==> src/rtl/hazard_pkg.sv <==
// Shared definitions for the ID-stage hazard controller.
// Holds the FSM state encoding, the hard-wired zero register index and a
// small helper that qualifies a source/destination register match.
package hazard_pkg;

    localparam int unsigned REG_W = 5;

    localparam logic [REG_W-1:0] REG_ZERO = 5'd0;

    // FSM states: RUN, BUBBLE, MEM_WAIT, ERR
    localparam logic [1:0] ST_RUN      = 2'd0;
    localparam logic [1:0] ST_BUBBLE   = 2'd1;
    localparam logic [1:0] ST_MEM_WAIT = 2'd2;
    localparam logic [1:0] ST_ERR      = 2'd3;

    // A used source operand collides with a non-zero load destination.
    function automatic logic reg_hit(input logic [REG_W-1:0] src,
                                     input logic             used,
                                     input logic [REG_W-1:0] dst);
        return used && (src == dst) && (dst != REG_ZERO);
    endfunction

endpackage

==> src/rtl/stall_watchdog.sv <==
// Memory-stall watchdog.
// Counts consecutive cycles with enable high and raises a sticky, registered
// expired flag on the edge where the count reaches MEM_TIMEOUT.
// Ports:
//   clk_i   - clock
//   rst_i   - synchronous active-low reset
//   enable  - stall cycle to be counted; low clears the count
//   expired - sticky timeout flag, cleared only by reset
module stall_watchdog #(
    parameter int unsigned MEM_TIMEOUT = 64
) (
    input  logic clk_i,
    input  logic rst_i,
    input  logic enable,
    output logic expired
);

    localparam int unsigned WD_W = $clog2(MEM_TIMEOUT + 1);

    logic [WD_W-1:0] cnt_q, cnt_d;
    logic            expired_q, expired_d;

    // Count runs of enable; hold at MEM_TIMEOUT so it can never wrap.
    always_comb begin
        cnt_d     = cnt_q;
        expired_d = expired_q;
        if (!enable) begin
            cnt_d = '0;
        end else begin
            if (cnt_q != WD_W'(MEM_TIMEOUT)) begin
                cnt_d = cnt_q + WD_W'(1);
            end
            if (cnt_q == WD_W'(MEM_TIMEOUT - 1)) begin
                expired_d = 1'b1;
            end
        end
    end

    always_ff @(posedge clk_i) begin
        if (!rst_i) begin
            cnt_q     <= '0;
            expired_q <= 1'b0;
        end else begin
            cnt_q     <= cnt_d;
            expired_q <= expired_d;
        end
    end

    assign expired = expired_q;

endmodule

==> src/rtl/hazard_ctrl.sv <==
// ID-stage pipeline hazard controller.
// Detects load-use hazards (one-cycle bubble), freezes the front end while
// data memory stalls, and watchdogs long memory stalls into a terminal error.
// Optional macro HAZARD_PERF_EN adds a saturating load-use stall counter.
// Ports:
//   clk_i, rst_i           - clock, synchronous active-low reset
//   ifid_rs_i/rt_i(_used)  - source registers of the ID instruction
//   idex_memread_i/rt_i    - load in EX and its destination
//   branch_taken_i         - branch resolved taken in ID
//   dmem_stall_i           - data memory not ready
//   hd_o                   - select zero-control bubble into ID/EX
//   pc_write_o             - PC write enable
//   ifid_write_o           - IF/ID write enable
//   ifid_flush_o           - zero IF/ID on the next edge
//   err_o                  - sticky memory-timeout error
//   stall_cnt_o            - load-use stall count (HAZARD_PERF_EN only)
module hazard_ctrl
    import hazard_pkg::*;
#(
    parameter int unsigned MEM_TIMEOUT = 64,
    parameter int unsigned CNT_W       = 16
) (
    input  logic             clk_i,
    input  logic             rst_i,
    input  logic [REG_W-1:0] ifid_rs_i,
    input  logic [REG_W-1:0] ifid_rt_i,
    input  logic             ifid_rs_used_i,
    input  logic             ifid_rt_used_i,
    input  logic             idex_memread_i,
    input  logic [REG_W-1:0] idex_rt_i,
    input  logic             branch_taken_i,
    input  logic             dmem_stall_i,
    output logic             hd_o,
    output logic             pc_write_o,
    output logic             ifid_write_o,
    output logic             ifid_flush_o,
    output logic             err_o
`ifdef HAZARD_PERF_EN
    ,
    output logic [CNT_W-1:0] stall_cnt_o
`endif
);

    logic [1:0] state_q, state_d;
    logic       lu;
    logic       wd_enable;
    logic       wd_expired;

    assign lu = idex_memread_i &&
                (reg_hit(ifid_rs_i, ifid_rs_used_i, idex_rt_i) ||
                 reg_hit(ifid_rt_i, ifid_rt_used_i, idex_rt_i));

    // Every consecutive stall cycle counts, including the one that leaves RUN.
    assign wd_enable = dmem_stall_i && (state_q != ST_ERR);

    stall_watchdog #(
        .MEM_TIMEOUT(MEM_TIMEOUT)
    ) u_watchdog (
        .clk_i  (clk_i),
        .rst_i  (rst_i),
        .enable (wd_enable),
        .expired(wd_expired)
    );

    assign err_o = wd_expired;

    // Next state and combinational pipeline controls.
    always_comb begin
        state_d      = state_q;
        hd_o         = 1'b0;
        pc_write_o   = 1'b0;
        ifid_write_o = 1'b0;
        ifid_flush_o = 1'b0;
        if (!rst_i) begin
            // Bubble and flush so nothing issues while reset is held.
            hd_o         = 1'b1;
            ifid_flush_o = 1'b1;
            state_d      = ST_RUN;
        end else begin
            case (state_q)
                ST_RUN, ST_BUBBLE: begin
                    if (dmem_stall_i) begin
                        state_d = ST_MEM_WAIT;
                    end else if (lu && (state_q == ST_RUN)) begin
                        // Stall wins over a taken branch: its operands are stale.
                        hd_o    = 1'b1;
                        state_d = ST_BUBBLE;
                    end else begin
                        pc_write_o   = 1'b1;
                        ifid_write_o = 1'b1;
                        ifid_flush_o = branch_taken_i;
                        state_d      = ST_RUN;
                    end
                end
                ST_MEM_WAIT: begin
                    if (!dmem_stall_i) begin
                        state_d = ST_RUN;
                    end
                end
                ST_ERR: begin
                    state_d = ST_ERR;
                end
                default: begin
                    state_d = ST_RUN;
                end
            endcase
            if (wd_expired) begin
                state_d = ST_ERR;
            end
        end
    end

    always_ff @(posedge clk_i) begin
        if (!rst_i) begin
            state_q <= ST_RUN;
        end else begin
            state_q <= state_d;
        end
    end

`ifdef HAZARD_PERF_EN
    logic [CNT_W-1:0] perf_q, perf_d;

    // Saturating count of cycles that insert a bubble.
    always_comb begin
        perf_d = perf_q;
        if (hd_o && (perf_q != {CNT_W{1'b1}})) begin
            perf_d = perf_q + CNT_W'(1);
        end
    end

    always_ff @(posedge clk_i) begin
        if (!rst_i) begin
            perf_q <= '0;
        end else begin
            perf_q <= perf_d;
        end
    end

    assign stall_cnt_o = perf_q;
`else
    logic [CNT_W-1:0] unused_perf;
    assign unused_perf = '0;
`endif

endmodule

==> config.mk <==
export PLATFORM = ihp-sg13g2
export DESIGN_NAME = hazard_ctrl
export DESIGN_NICKNAME = d
export VERILOG_FILES = /design/src/rtl/hazard_pkg.sv /design/src/rtl/stall_watchdog.sv /design/src/rtl/hazard_ctrl.sv
export SDC_FILE = /design/constraint.sdc
export NUM_CORES = 1
export LEC_CHECK = 0
export ABC_AREA = 1
export BUFFER_PORTS_ARGS = -buffer_cell sg13g2_buf_2
export CAP_MARGIN = 20
export CORE_AREA = 17 17 80 83
export DETAILED_ROUTE_END_ITERATION = 12
export DIE_AREA = 0 0 97 100
export REMOVE_ABC_BUFFERS = 1
export SLEW_MARGIN = 20
export SYNTH_ARGS = -nofsm -noshare
export SYNTH_HDL_FRONTEND = slang
export SYNTH_HIERARCHICAL = 1
export SYNTH_SLANG_ARGS = --single-unit
==> constraint.sdc <==
create_clock -name clk_i -period 1.4 [get_ports clk_i]
set_clock_uncertainty 0.1 [all_clocks]
set_input_delay 0.14 -clock clk_i [delete_from_list [all_inputs] [get_ports clk_i]]
set_output_delay 0.14 -clock clk_i [all_outputs]
set_load 0.005 [all_outputs]
== Yosys cells after proc, flatten, opt, wreduce, memory -nomap -nowiden ==
Index checks and enable logic that the tools add are counted.
Storage, ports and cells
  register bits after elaboration: 10
  output and inout port bits: 5
Operators by class
  add/sub/neg operators: 1
  eq/ne operators: 9
  muxes and demuxes: 17
  reduce and logical (&&, ||, !) cells: 13
Operators by type and width (number)
  1-bit two-way mux: 13
  5-bit equality test: 2
  7-bit by 1-bit adder with 7-bit output, second input constant: 1
  7-bit by 6-bit equality test with 1-bit output, second input constant: 1
  1-bit logical AND: 7
  7-bit != test, second input constant: 1
  2-bit two-way mux: 3
  2-bit one-hot mux with 3 select lines: 1
  5-bit nonzero test: 1
  2-bit equality test, second input constant: 2
  2-bit AND reduction: 2
  3-bit by 2-bit != test with 1-bit output, second input constant: 1
  2-bit by 1-bit equality test with 1-bit output, second input constant: 1
  2-bit logical NOT: 1
  2-bit != test, second input constant: 1
  2-bit OR reduction: 1
  1-bit logical OR: 1

== Depth between registers and ports, before layout ==
Gate-level depths: netlist of run 1.
  depth in word-level cells: 10
  mapped depth: 9
  mapped depth without buffers: 9

== Cells and area by module ==
Netlist of run 1, hierarchy kept.
By module, submodules not included
  stall_watchdog: instances 1, cells each 42, area each 667.7 um2
  hazard_ctrl: instances 1, cells each 51, area each 529.8 um2

== Worst setup path before layout of run 1 ==
Ideal clock, no wire load.
  path type: input-to-output
  start: input idex_rt_i[0]
  end: output pc_write_o
  arrival time: 628 ps
  path slack: 532 ps
  cell stages on the path: 8
  buffers on the path: 1
  path through: xnor2_1 -> nand2_1 -> nor2_2 -> nand2_2 -> nand2_2 -> nand2_1 -> and2_1 -> buf_1
On the way
  word-level cells in the longest chain between the ends: 10
  elaborated cells on any way between the ends: 14
  classes of those cells: eq/ne (2); mux (4); reduce/logical (8)
Ends and longest elaborated chain
  start: declaration: RTL line hazard_ctrl.sv:30  | input logic [REG_W-1:0] idex_rt_i,
  5-bit equality test: RTL line hazard_pkg.sv:20  | return used && (src == dst) && (dst != REG_ZERO);
  1-bit logical AND (2 in series): RTL line hazard_pkg.sv:20
  1-bit logical OR *: RTL line hazard_ctrl.sv:50  | (reg_hit(ifid_rs_i, ifid_rs_used_i, idex_rt_i) ||
  1-bit logical AND *: RTL line hazard_ctrl.sv:49  | assign lu = idex_memread_i &&
  1-bit logical AND *: RTL line hazard_ctrl.sv:84  | end else if (lu && (state_q == ST_RUN)) begin
  1-bit two-way mux * (4 in series)
  end: declaration: RTL line hazard_ctrl.sv:34  | output logic pc_write_o,
Every way passes the cells marked *; elsewhere a longest branch is shown, timed or not.

== Worst setup path after layout of run 1 ==
  start: register state_q[1]
  end: output pc_write_o
On the way
  word-level cells in the longest chain between the ends: 6
  elaborated cells on any way between the ends: 8
  classes of those cells: eq/ne (1); mux (4); reduce/logical (3)
Ends and longest elaborated chain
  start: declaration: RTL line hazard_ctrl.sv:44  | logic [1:0] state_q, state_d;
  start signal: assignment: RTL line hazard_ctrl.sv:117  | state_q <= state_d;
  2-bit logical NOT: RTL line hazard_ctrl.sv:80, hazard_ctrl.sv:84
  1-bit logical AND: RTL line hazard_ctrl.sv:84
  1-bit two-way mux: RTL line hazard_ctrl.sv:84
  1-bit two-way mux: RTL line hazard_ctrl.sv:82  | if (dmem_stall_i) begin
  1-bit two-way mux *: RTL line hazard_ctrl.sv:80  | case (state_q)
  1-bit two-way mux *: RTL line hazard_ctrl.sv:74  | if (!rst_i) begin
Marks and branches as above.

==> results of run 1 <==
worst min-delay path by stage:
stage	start	endpoint	slack (ps)	cells past startpoint
floorplan	rst_i	u_watchdog/expired	140	2
global placement	u_watchdog/cnt_q[0]	u_watchdog/cnt_q[0]	170	1
detailed placement	u_watchdog/cnt_q[0]	u_watchdog/cnt_q[0]	180	1
CTS	rst_i	state_q[1]	70	3
global route	rst_i	state_q[1]	70	3
finish	rst_i	u_watchdog/expired	70	3
cells in the mapped netlist (all sizes together):
library cell   n
nor3           7
xnor2          3
and2           1
inv           13
buf            1
a21oi          7
tiehi          2
nor2          14
dfrbpq        10
nand3          7
o21ai          2
xor2           4
nand2         21
nand2b         1
kinds of logic (layout without fill, tap and decap cells):
group | count (synthesis) | count (layout) | share of synthesized area, %
AND/OR/NAND/NOR | 51 | 51 | 35.45
buffers and inverters | 14 | 42 | 7.121
flip-flops | 10 | 10 | 40.91
AO/OA/AOI/OAI | 9 | 9 | 6.818
XOR/XNOR | 7 | 7 | 8.485
other | 2 | 10 | 1.212
tightest hold or removal path: cells and delay by family:
kind | cells | cell delay [ps]
buffers and inverters | 1 | 80
and+or+nand+nor | 2 | 80
through the flow:
step	total power, W	hold slack (ps)
finish	0.0005586	74.87
global route	0.0005840	69.54
CTS	0.0005648	70.89
detailed placement	0.0004651	182.7
global placement	0.0004640	173.1
floorplan	0.0004299	142.8
layout by cell type (no fill, tap or decap):
| cell | Yosys | routed |
|---|---|---|
| nand3_1 | 7 | 7 |
| inv_1 | 9 | 9 |
| o21ai_1 | 2 | 2 |
| nor3_1 | 6 | 6 |
| and2_1 | 1 | 1 |
| a21oi_1 | 7 | 7 |
| dfrbpq_1 | 10 | 10 |
| nand2_1 | 17 | 17 |
| buf_2 | 0 | 29 |
| nor3_2 | 1 | 1 |
| inv_2 | 4 | 4 |
| xor2_1 | 4 | 4 |
| nand2b_1 | 1 | 1 |
| tiehi | 2 | 10 |
| xnor2_1 | 3 | 3 |
| nand2_2 | 4 | 4 |
| nor2_2 | 1 | 1 |
| nor2_1 | 13 | 13 |
flip-flops by register name, summed over array words and instances (netlist names):
| signal | cells |
|---|---|
| u_watchdog/cnt_q | 7 |
| state_q | 2 |
| u_watchdog/expired | 1 |
where the power goes:
part	internal [W]	total (W)	switching [W]
sequential	0.000388	0.000391	0.00000213
combinational	0.0000340	0.0000683	0.0000343
clock	0.0000426	0.0000997	0.0000570
total	0.000465	0.000559	0.0000934
cell type report:
cell class	count	area, sq um	area share [%]
tie cells	10	72.58	4.802
multi-input cells	67	607.8	40.22
inverters	13	78.02	5.162
clock buffers	3	27.22	1.801
flip-flops and latches	10	489.9	32.41
repair buffers	26	235.9	15.61
per-layer routing:
layer   part of all wire (%)  vias to the layer above
Metal3                    44                        6
Metal4                   1.9                        0
Metal5                     0                        -
Metal1                     -                      359
Metal2                    54                      246
==> impl_metrics.tcl, run 1 <==
set metrics [dict create \
    critPathSlowestCell "dfrbpq_1" \
    place_congestion 0.4410 \
    coreArea_sq_um 3774 \
    syn_inst 93 \
    initial_utilization_pct 31.73 \
    dp.final_hpwl_um 1982 \
    timing.rr.start "u_watchdog/cnt_q[0]" \
    cts.sinks 10 \
    r2r.worst_path.cells 6 \
    synth_area_leaders "dfrbpq_1 (41%), nand2_1 (10%), nor2_1 (7.9%)" \
    p_leak_nw 144.8 \
    ant_nets 0 \
    crit_top_cell "nand2_1" \
    dp_cells 126 \
    hp-class "input port to flop" \
    antenna_cells 0 \
    vias 611 \
    num_rows 16 \
    wl_per_cell_um 17.46 \
    status "finished clean" \
    netlist_area_sq_um 1198 \
    placed_area_sq_um 1484 \
    clkTransAtPathRegs_ps 60 \
    drive_above_1_share_pct 30.23 \
    maxCapViolCount 0 \
    io_pins 27 \
    drc 0 \
    r2r-end "u_watchdog/cnt_q[6]" \
    yosys.cell_types.count 18 \
    yosys.area.top_type_share_pct 40.91 \
    slew_headroom_pct 93.93 \
    ys_warn_count 4 \
    crit_path_end_kind "output port" \
    ctsResizeCount 0 \
    cp-endpoint "pc_write_o" \
    slew_violations 0 \
    timing.fmax_ghz 0.9106 \
    grt-busiest-layer "Metal2" \
    ctsHoldBuffers 0 \
    grt_pass1_wl_um 3708 \
    crit_family "simple AND/OR/NAND/NOR gates" \
    taps 0 \
    cp_num_cells 6 \
    synth.ff_latch_count 10 \
    metal3_usage_pct 4.975 \
    wl_metal2_um 1216 \
    grtUsagemetal2_pct 10.07 \
    critPathBufInv 1 \
    grt_usage_pct 3.566 \
    preCtsSetupSlack_ps 360.6 \
    metal4WireLength_um 43 \
    hold_violations 0 \
    grt_overflow 0 \
    rrSetupSlack_ps 450 \
    drtPass1Iterations 4 \
    cts_tree "built" \
    root_buffer "buf_2" \
    setup_viol 0 \
    post-route-min-period_ps 1098 \
    tightest_slew_ps 152.2 \
    vias_per_cell 4.736 \
    final_cell_area_sq_um 1511 \
    setup_ws_ps 301.8 \
    grt_max_degree 7 \
    ir_worst_vdd_mv 4.457 \
    p_per_area_nw_per_um2 369.6 \
    rsz0062_at_grt "false" \
    cpPeakStageDelay_ps 210 \
    fill_cells 262 \
    die_y_um 100 \
    wirelength_um 2252 \
    insertion_delay_ps 160 \
    cts_setup_buffers 0 \
    cp_data_arrival_time_ps 860 \
    syn_to_final_growth_pct 26.21 \
    portBuffers 26 \
    required_ps 1160 \
    wl_metal3_um 992 \
    cp_max_fo 4 \
    die_w_um 97 \
    seq_area_frac_synth_pct 40.91 \
    htree_levels 1 \
    crit_chain "nor2_1 -> nand2_1 -> a21oi_1 -> nand2_1 -> and2_1 -> buf_2" \
    clk_path_buf_depth 2 \
    num-nets-final 153 \
    fin_util_pct 40.05 \
    grt_pass1_vias 655 \
    cts_buffers 3 \
    cp-startpoint "state_q[1]" \
    die_area_sq_um 9700 \
    fin_cells 129 \
    use_metal4_pct 0 \
    yosysTopAreaCell "dfrbpq_1" \
    antenna_found_initial 0 \
    avgSynthCellArea_sq_um 12.88 \
    fin_crit_sh_pct 78.44 \
    drv_fanout 0 \
    fin_setup_tns_ps 0 \
    start_kind "flop" \
    critical_path_class "flop to output port" \
    drtIter0Drc 31 \
]
(Power assumes the default switching activity.)
==> run 2, diff against run 1 <==
clock period = 1.05 ns   (was 1.4 ns; I/O delays follow)
==> run 2 against run 1 <==
Net effect: critical path type unchanged; global-route usage fell by 0.089 points; critical endpoint is now hd_o; final cell count grew 1.6%; utilization increased by 0.96 points; critical path depth is the same; sequential cell count is the same; highest routed layer unchanged; wire length is 2.1% higher; combinational power rose by 40%; count of clock-buffer cells in the layout stayed put; power grew 34%.
==> impl_metrics.tcl, run 2 (synthesis results as in run 1) <==
set metrics [dict create \
    required_ps 840 \
    vias 635 \
    crit_chain "nor2_2 -> nand2_2 -> a21oi_2 -> nand3_1 -> nand2_1 -> buf_2" \
    io_pins 27 \
    p_leak_nw 142.8 \
    grt_pass1_vias 650 \
    seq_area_sq_um 493.5 \
    cts_buffers 3 \
    pwr-share-seq_pct 69.9 \
    power.share.clock_pct 17.4 \
    rrSetupSlack_ps 100 \
    internal_power_w 0.0006230 \
    vias_per_cell 4.847 \
    ir_worst_vdd_mv 3.501 \
    insertion_delay_ps 160 \
    multi_input_area_sq_um 626.0 \
    ant_nets 0 \
    dp.final_hpwl_um 2051 \
    r2r-end "u_watchdog/cnt_q[6]" \
    tightest_slew_ps 154.2 \
    maxCapViolCount 0 \
    antenna_found_initial 0 \
    slew_violations 0 \
    num_rows 16 \
    drtIter0Drc 24 \
    root_buffer "buf_2" \
    cts.sinks 10 \
    crit_family "simple AND/OR/NAND/NOR gates" \
    drive_above_1_share_pct 35.11 \
    holdWs_ps 45.44 \
    die_y_um 100 \
    timing.fmax_ghz 1.018 \
    fin_util_pct 41.01 \
    cts_tree "built" \
    taps 0 \
    syn_to_final_growth_pct 29.24 \
    slew_headroom_pct 93.85 \
    final_common_cell "buf_2" \
    wl_per_cell_um 17.56 \
    antenna_cells 0 \
    status "finished clean" \
    grt_usage_pct 3.477 \
    final_cell_mix "buf_2 (29), nand2_1 (15), nor2_1 (12)" \
    p_comb_share_pct 12.7 \
    setup_ws_ps 67.45 \
    grt_overflow 0 \
    initial_utilization_pct 31.73 \
    drtPass1Iterations 4 \
    critical_path_class "flop to output port" \
    start_kind "flop" \
    clkTransAtPathRegs_ps 50 \
    cp_max_fo 3 \
    cp_num_cells 6 \
    fill_cells 254 \
    cp-startpoint "state_q[0]" \
    netSwitchingFraction_pct 16.61 \
    preCtsSetupSlack_ps 75.22 \
    setup_viol 0 \
    hp-class "input port to flop" \
    p_switching_w 0.0001241 \
    die_w_um 97 \
    final_cell_area_sq_um 1548 \
    r2r.worst_path.cells 6 \
    htree_levels 1 \
    num-nets-final 155 \
    place_congestion 0.4412 \
    ctsHoldBuffers 0 \
    post-route-min-period_ps 982.5 \
    portBuffers 26 \
    placed_area_sq_um 1491 \
    critPathBufInv 1 \
    grt_max_degree 6 \
    drv_fanout 0 \
    coreArea_sq_um 3774 \
    largest_register_ffs 7 \
    critPathSlowestCell "dfrbpq_2" \
    p_per_area_nw_per_um2 482.8 \
    clk_path_buf_depth 2 \
    grt_pass1_wl_um 3571 \
    cp-endpoint "hd_o" \
    largest_register "u_watchdog/cnt_q" \
    timing.rr.start "u_watchdog/cnt_q[0]" \
    fin_crit_sh_pct 93.58 \
    wirelength_um 2300 \
    cp_data_arrival_time_ps 780 \
    hold_violations 0 \
    cpPeakStageDelay_ps 200 \
    die_area_sq_um 9700 \
    crit_path_end_kind "output port" \
    drc 0 \
]
## run 2: cell count changes in the layout (fill, tap and decap cells not counted), sizes merged
| cell | delta |
|---|---|
| buf | +2 |
## run 2: timing repair
action                                 in CTS  in global routing
setup buffers                               0                  1
pin swaps                                   0                  4
gates resized for setup                     1                  6
endpoints found under the hold margin       0                  0
setup endpoints to repair                   4                  4
## run 2: metal layers
layer / GRT usage [%] / vias up / routed length [um]
Metal3: 5.051 / 6 / 1038
Metal1: - / 364 / -
Metal5: 0 / - / 0
Metal2: 9.536 / 265 / 1227
Metal4: 0 / 0 / 34
## run 2: through the flow
stage / TNS (ps) / std cells / total power (W)
finish: 0 / 131 / 0.0007473
global route: -0.9924 / 131 / 0.0007820
CTS: 0 / 130 / 0.0007516
detailed placement: 0 / 127 / 0.0006221
global placement: 0 / 127 / 0.0006193
floorplan: 0 / 100 / 0.0005732
## run 2: worst min-delay path by stage
| stage | from | endpoint | slack, ps | cells after the start |
|---|---|---|---|---|
| after floorplan | rst_i | u_watchdog/expired | 110 | 2 |
| after global placement | u_watchdog/cnt_q[0] | u_watchdog/cnt_q[0] | 170 | 1 |
| after detailed placement | u_watchdog/cnt_q[0] | u_watchdog/cnt_q[0] | 180 | 1 |
| after CTS | rst_i | u_watchdog/expired | 40 | 3 |
| after global routing | rst_i | u_watchdog/expired | 40 | 3 |
| final | rst_i | u_watchdog/expired | 50 | 3 |
## run 2: cell type report
type	count	share of cell area (%)
clock buffer	3	1.759
inverter	13	5.041
multi-input combinational	67	40.45
sequential	10	31.89
tie	10	4.689
timing repair buffer	28	16.18
## run 2: worst min-delay path, cell delays in order
cell and delay, ps:
buf_2 80, nand2_1 40, nand2_1 50
## run 2: power by group through the flow
stage	Sequential, W	Clock [W]	Combinational (W)
after CTS	0.000521	0.000137	0.0000929
after global routing	0.000521	0.000155	0.000107
final	0.000522	0.000130	0.0000953
after floorplan	0.000529	0	0.0000445
after detailed placement	0.000529	0	0.0000927
after global placement	0.000529	0	0.0000900
==> run 3, diff against run 2 <==
HOLD_SLACK_MARGIN = 0.05   (was default)
==> run 3 against run 2 <==
Net effect: global-route usage rose by 0.16 points; non-clock buffer count rose by 3; count of clock-buffer cells in the layout did not move; first-iteration DRC count rose by 4.2%; sequential power barely moved; worst hold slack improved by 49 ps; register-to-register slack barely moved.
==> impl_metrics.tcl, run 3 (synthesis results as in run 1) <==
set metrics [dict create \
    status "finished clean" \
    wirelength_um 2382 \
    largest_register_ffs 7 \
    holdWs_ps 94.82 \
    final_common_cell "buf_2" \
    num-nets-final 158 \
    vias 658 \
    initial_utilization_pct 31.73 \
    dp.final_hpwl_um 2051 \
    cts.sinks 10 \
    cts_buffers 3 \
    drtPass1Iterations 4 \
    cp_max_fo 3 \
    root_buffer "buf_2" \
    grt_max_degree 6 \
    die_y_um 100 \
    preCtsSetupSlack_ps 75.22 \
    power_w 0.0007560 \
    start_kind "flop" \
    cts_tree "built" \
    slew_headroom_pct 93.77 \
    antenna_cells 0 \
    critical_path_class "flop to output port" \
    crit_path_end_kind "output port" \
    tightest_slew_ps 156.3 \
    fin_setup_tns_ps 0 \
    required_ps 840 \
    cp_data_arrival_time_ps 780 \
    final_cell_area_sq_um 1606 \
    coreArea_sq_um 3774 \
    grt_pass1_wl_um 3765 \
    grt_pass1_vias 672 \
    p_per_area_nw_per_um2 470.8 \
    taps 0 \
    io_pins 27 \
    timing.fmax_ghz 1.013 \
    wl_per_cell_um 17.78 \
    portBuffers 26 \
    ant_nets 0 \
    setup_ws_ps 62.36 \
    cts_setup_buffers 0 \
    drtIter0Drc 25 \
    vias_per_cell 4.910 \
    fin_crit_sh_pct 94.06 \
    grt_overflow 0 \
    rsz0062_at_grt "true" \
    hold_violations 0 \
    placed_area_sq_um 1491 \
    ir_worst_vdd_mv 3.853 \
    syn_to_final_growth_pct 34.09 \
    antenna_found_initial 0 \
    num_rows 16 \
    final_cell_mix "buf_2 (29), nand2_1 (15), nor2_1 (12)" \
    post-route-min-period_ps 987.6 \
    drive_above_1_share_pct 34.33 \
    largest_register "u_watchdog/cnt_q" \
    die_w_um 97 \
    clk_path_buf_depth 2 \
    insertion_delay_ps 160 \
    clkTransAtPathRegs_ps 60 \
    slew_violations 0 \
    die_area_sq_um 9700 \
    grt_usage_pct 3.633 \
    place_congestion 0.4412 \
    drv_fanout 0 \
    htree_levels 1 \
    drc 0 \
    maxCapViolCount 0 \
    hp-class "input port to flop" \
    p_leak_nw 140.7 \
    setup_viol 0 \
]
-- run 3: final timing paths --
check / cells past startpoint / slack (ps) / to / start
max: 6 / 60 / hd_o / state_q[0]
min: 4 / 90 / state_q[0] / dmem_stall_i
max reg2reg: 6 / 100 / u_watchdog/cnt_q[6] / u_watchdog/cnt_q[0]
min reg2reg: 1 / 190 / u_watchdog/cnt_q[0] / u_watchdog/cnt_q[0]
-- run 3: cell type report --
cell class	instances	area, sq um
multi-input combinational	67	626.0
inverter	13	78.02
clock buffer	3	27.22
sequential	10	493.5
tie	10	72.58
timing repair buffer	31	308.4
fill	249	2168
-- run 3: timing repair --
item / in CTS / in global routing
hold buffers: 4 / 0
setup endpoints to repair: 4 / 4
hold endpoints to repair: 2 / 0
resized for setup: 1 / 6
pin swaps: 0 / 4
-- run 3: critical path, cell delays in order (launching register included) --
cell and delay, ps:
dfrbpq_2 200, nor2_2 60, nand2_2 60, a21oi_2 70, nand3_1 100, nand2_1 50
buf_2 70
-- run 3: through the flow --
stage                     std cells  utilization, %
final                           134           42.55
after global routing            134           42.55
after CTS                       134           42.02
after detailed placement        127           39.52
after global placement          127           39.52
after floorplan                 100               -
-- run 3: layer usage --
layer	track usage (%)	routed length, um	vias to the layer above
Metal2	10.02	1302	280
Metal5	0	0	-
Metal4	0	25	0
Metal1	-	-	370
Metal3	5.241	1054	8
-- run 3: report_power, final --
part	total (W)	switching [W]	internal (W)
logic	0.000102	0.0000491	0.0000529
clock network	0.000132	0.0000748	0.0000568
registers	0.000522	0.00000315	0.000519
total	0.000756	0.000127	0.000629
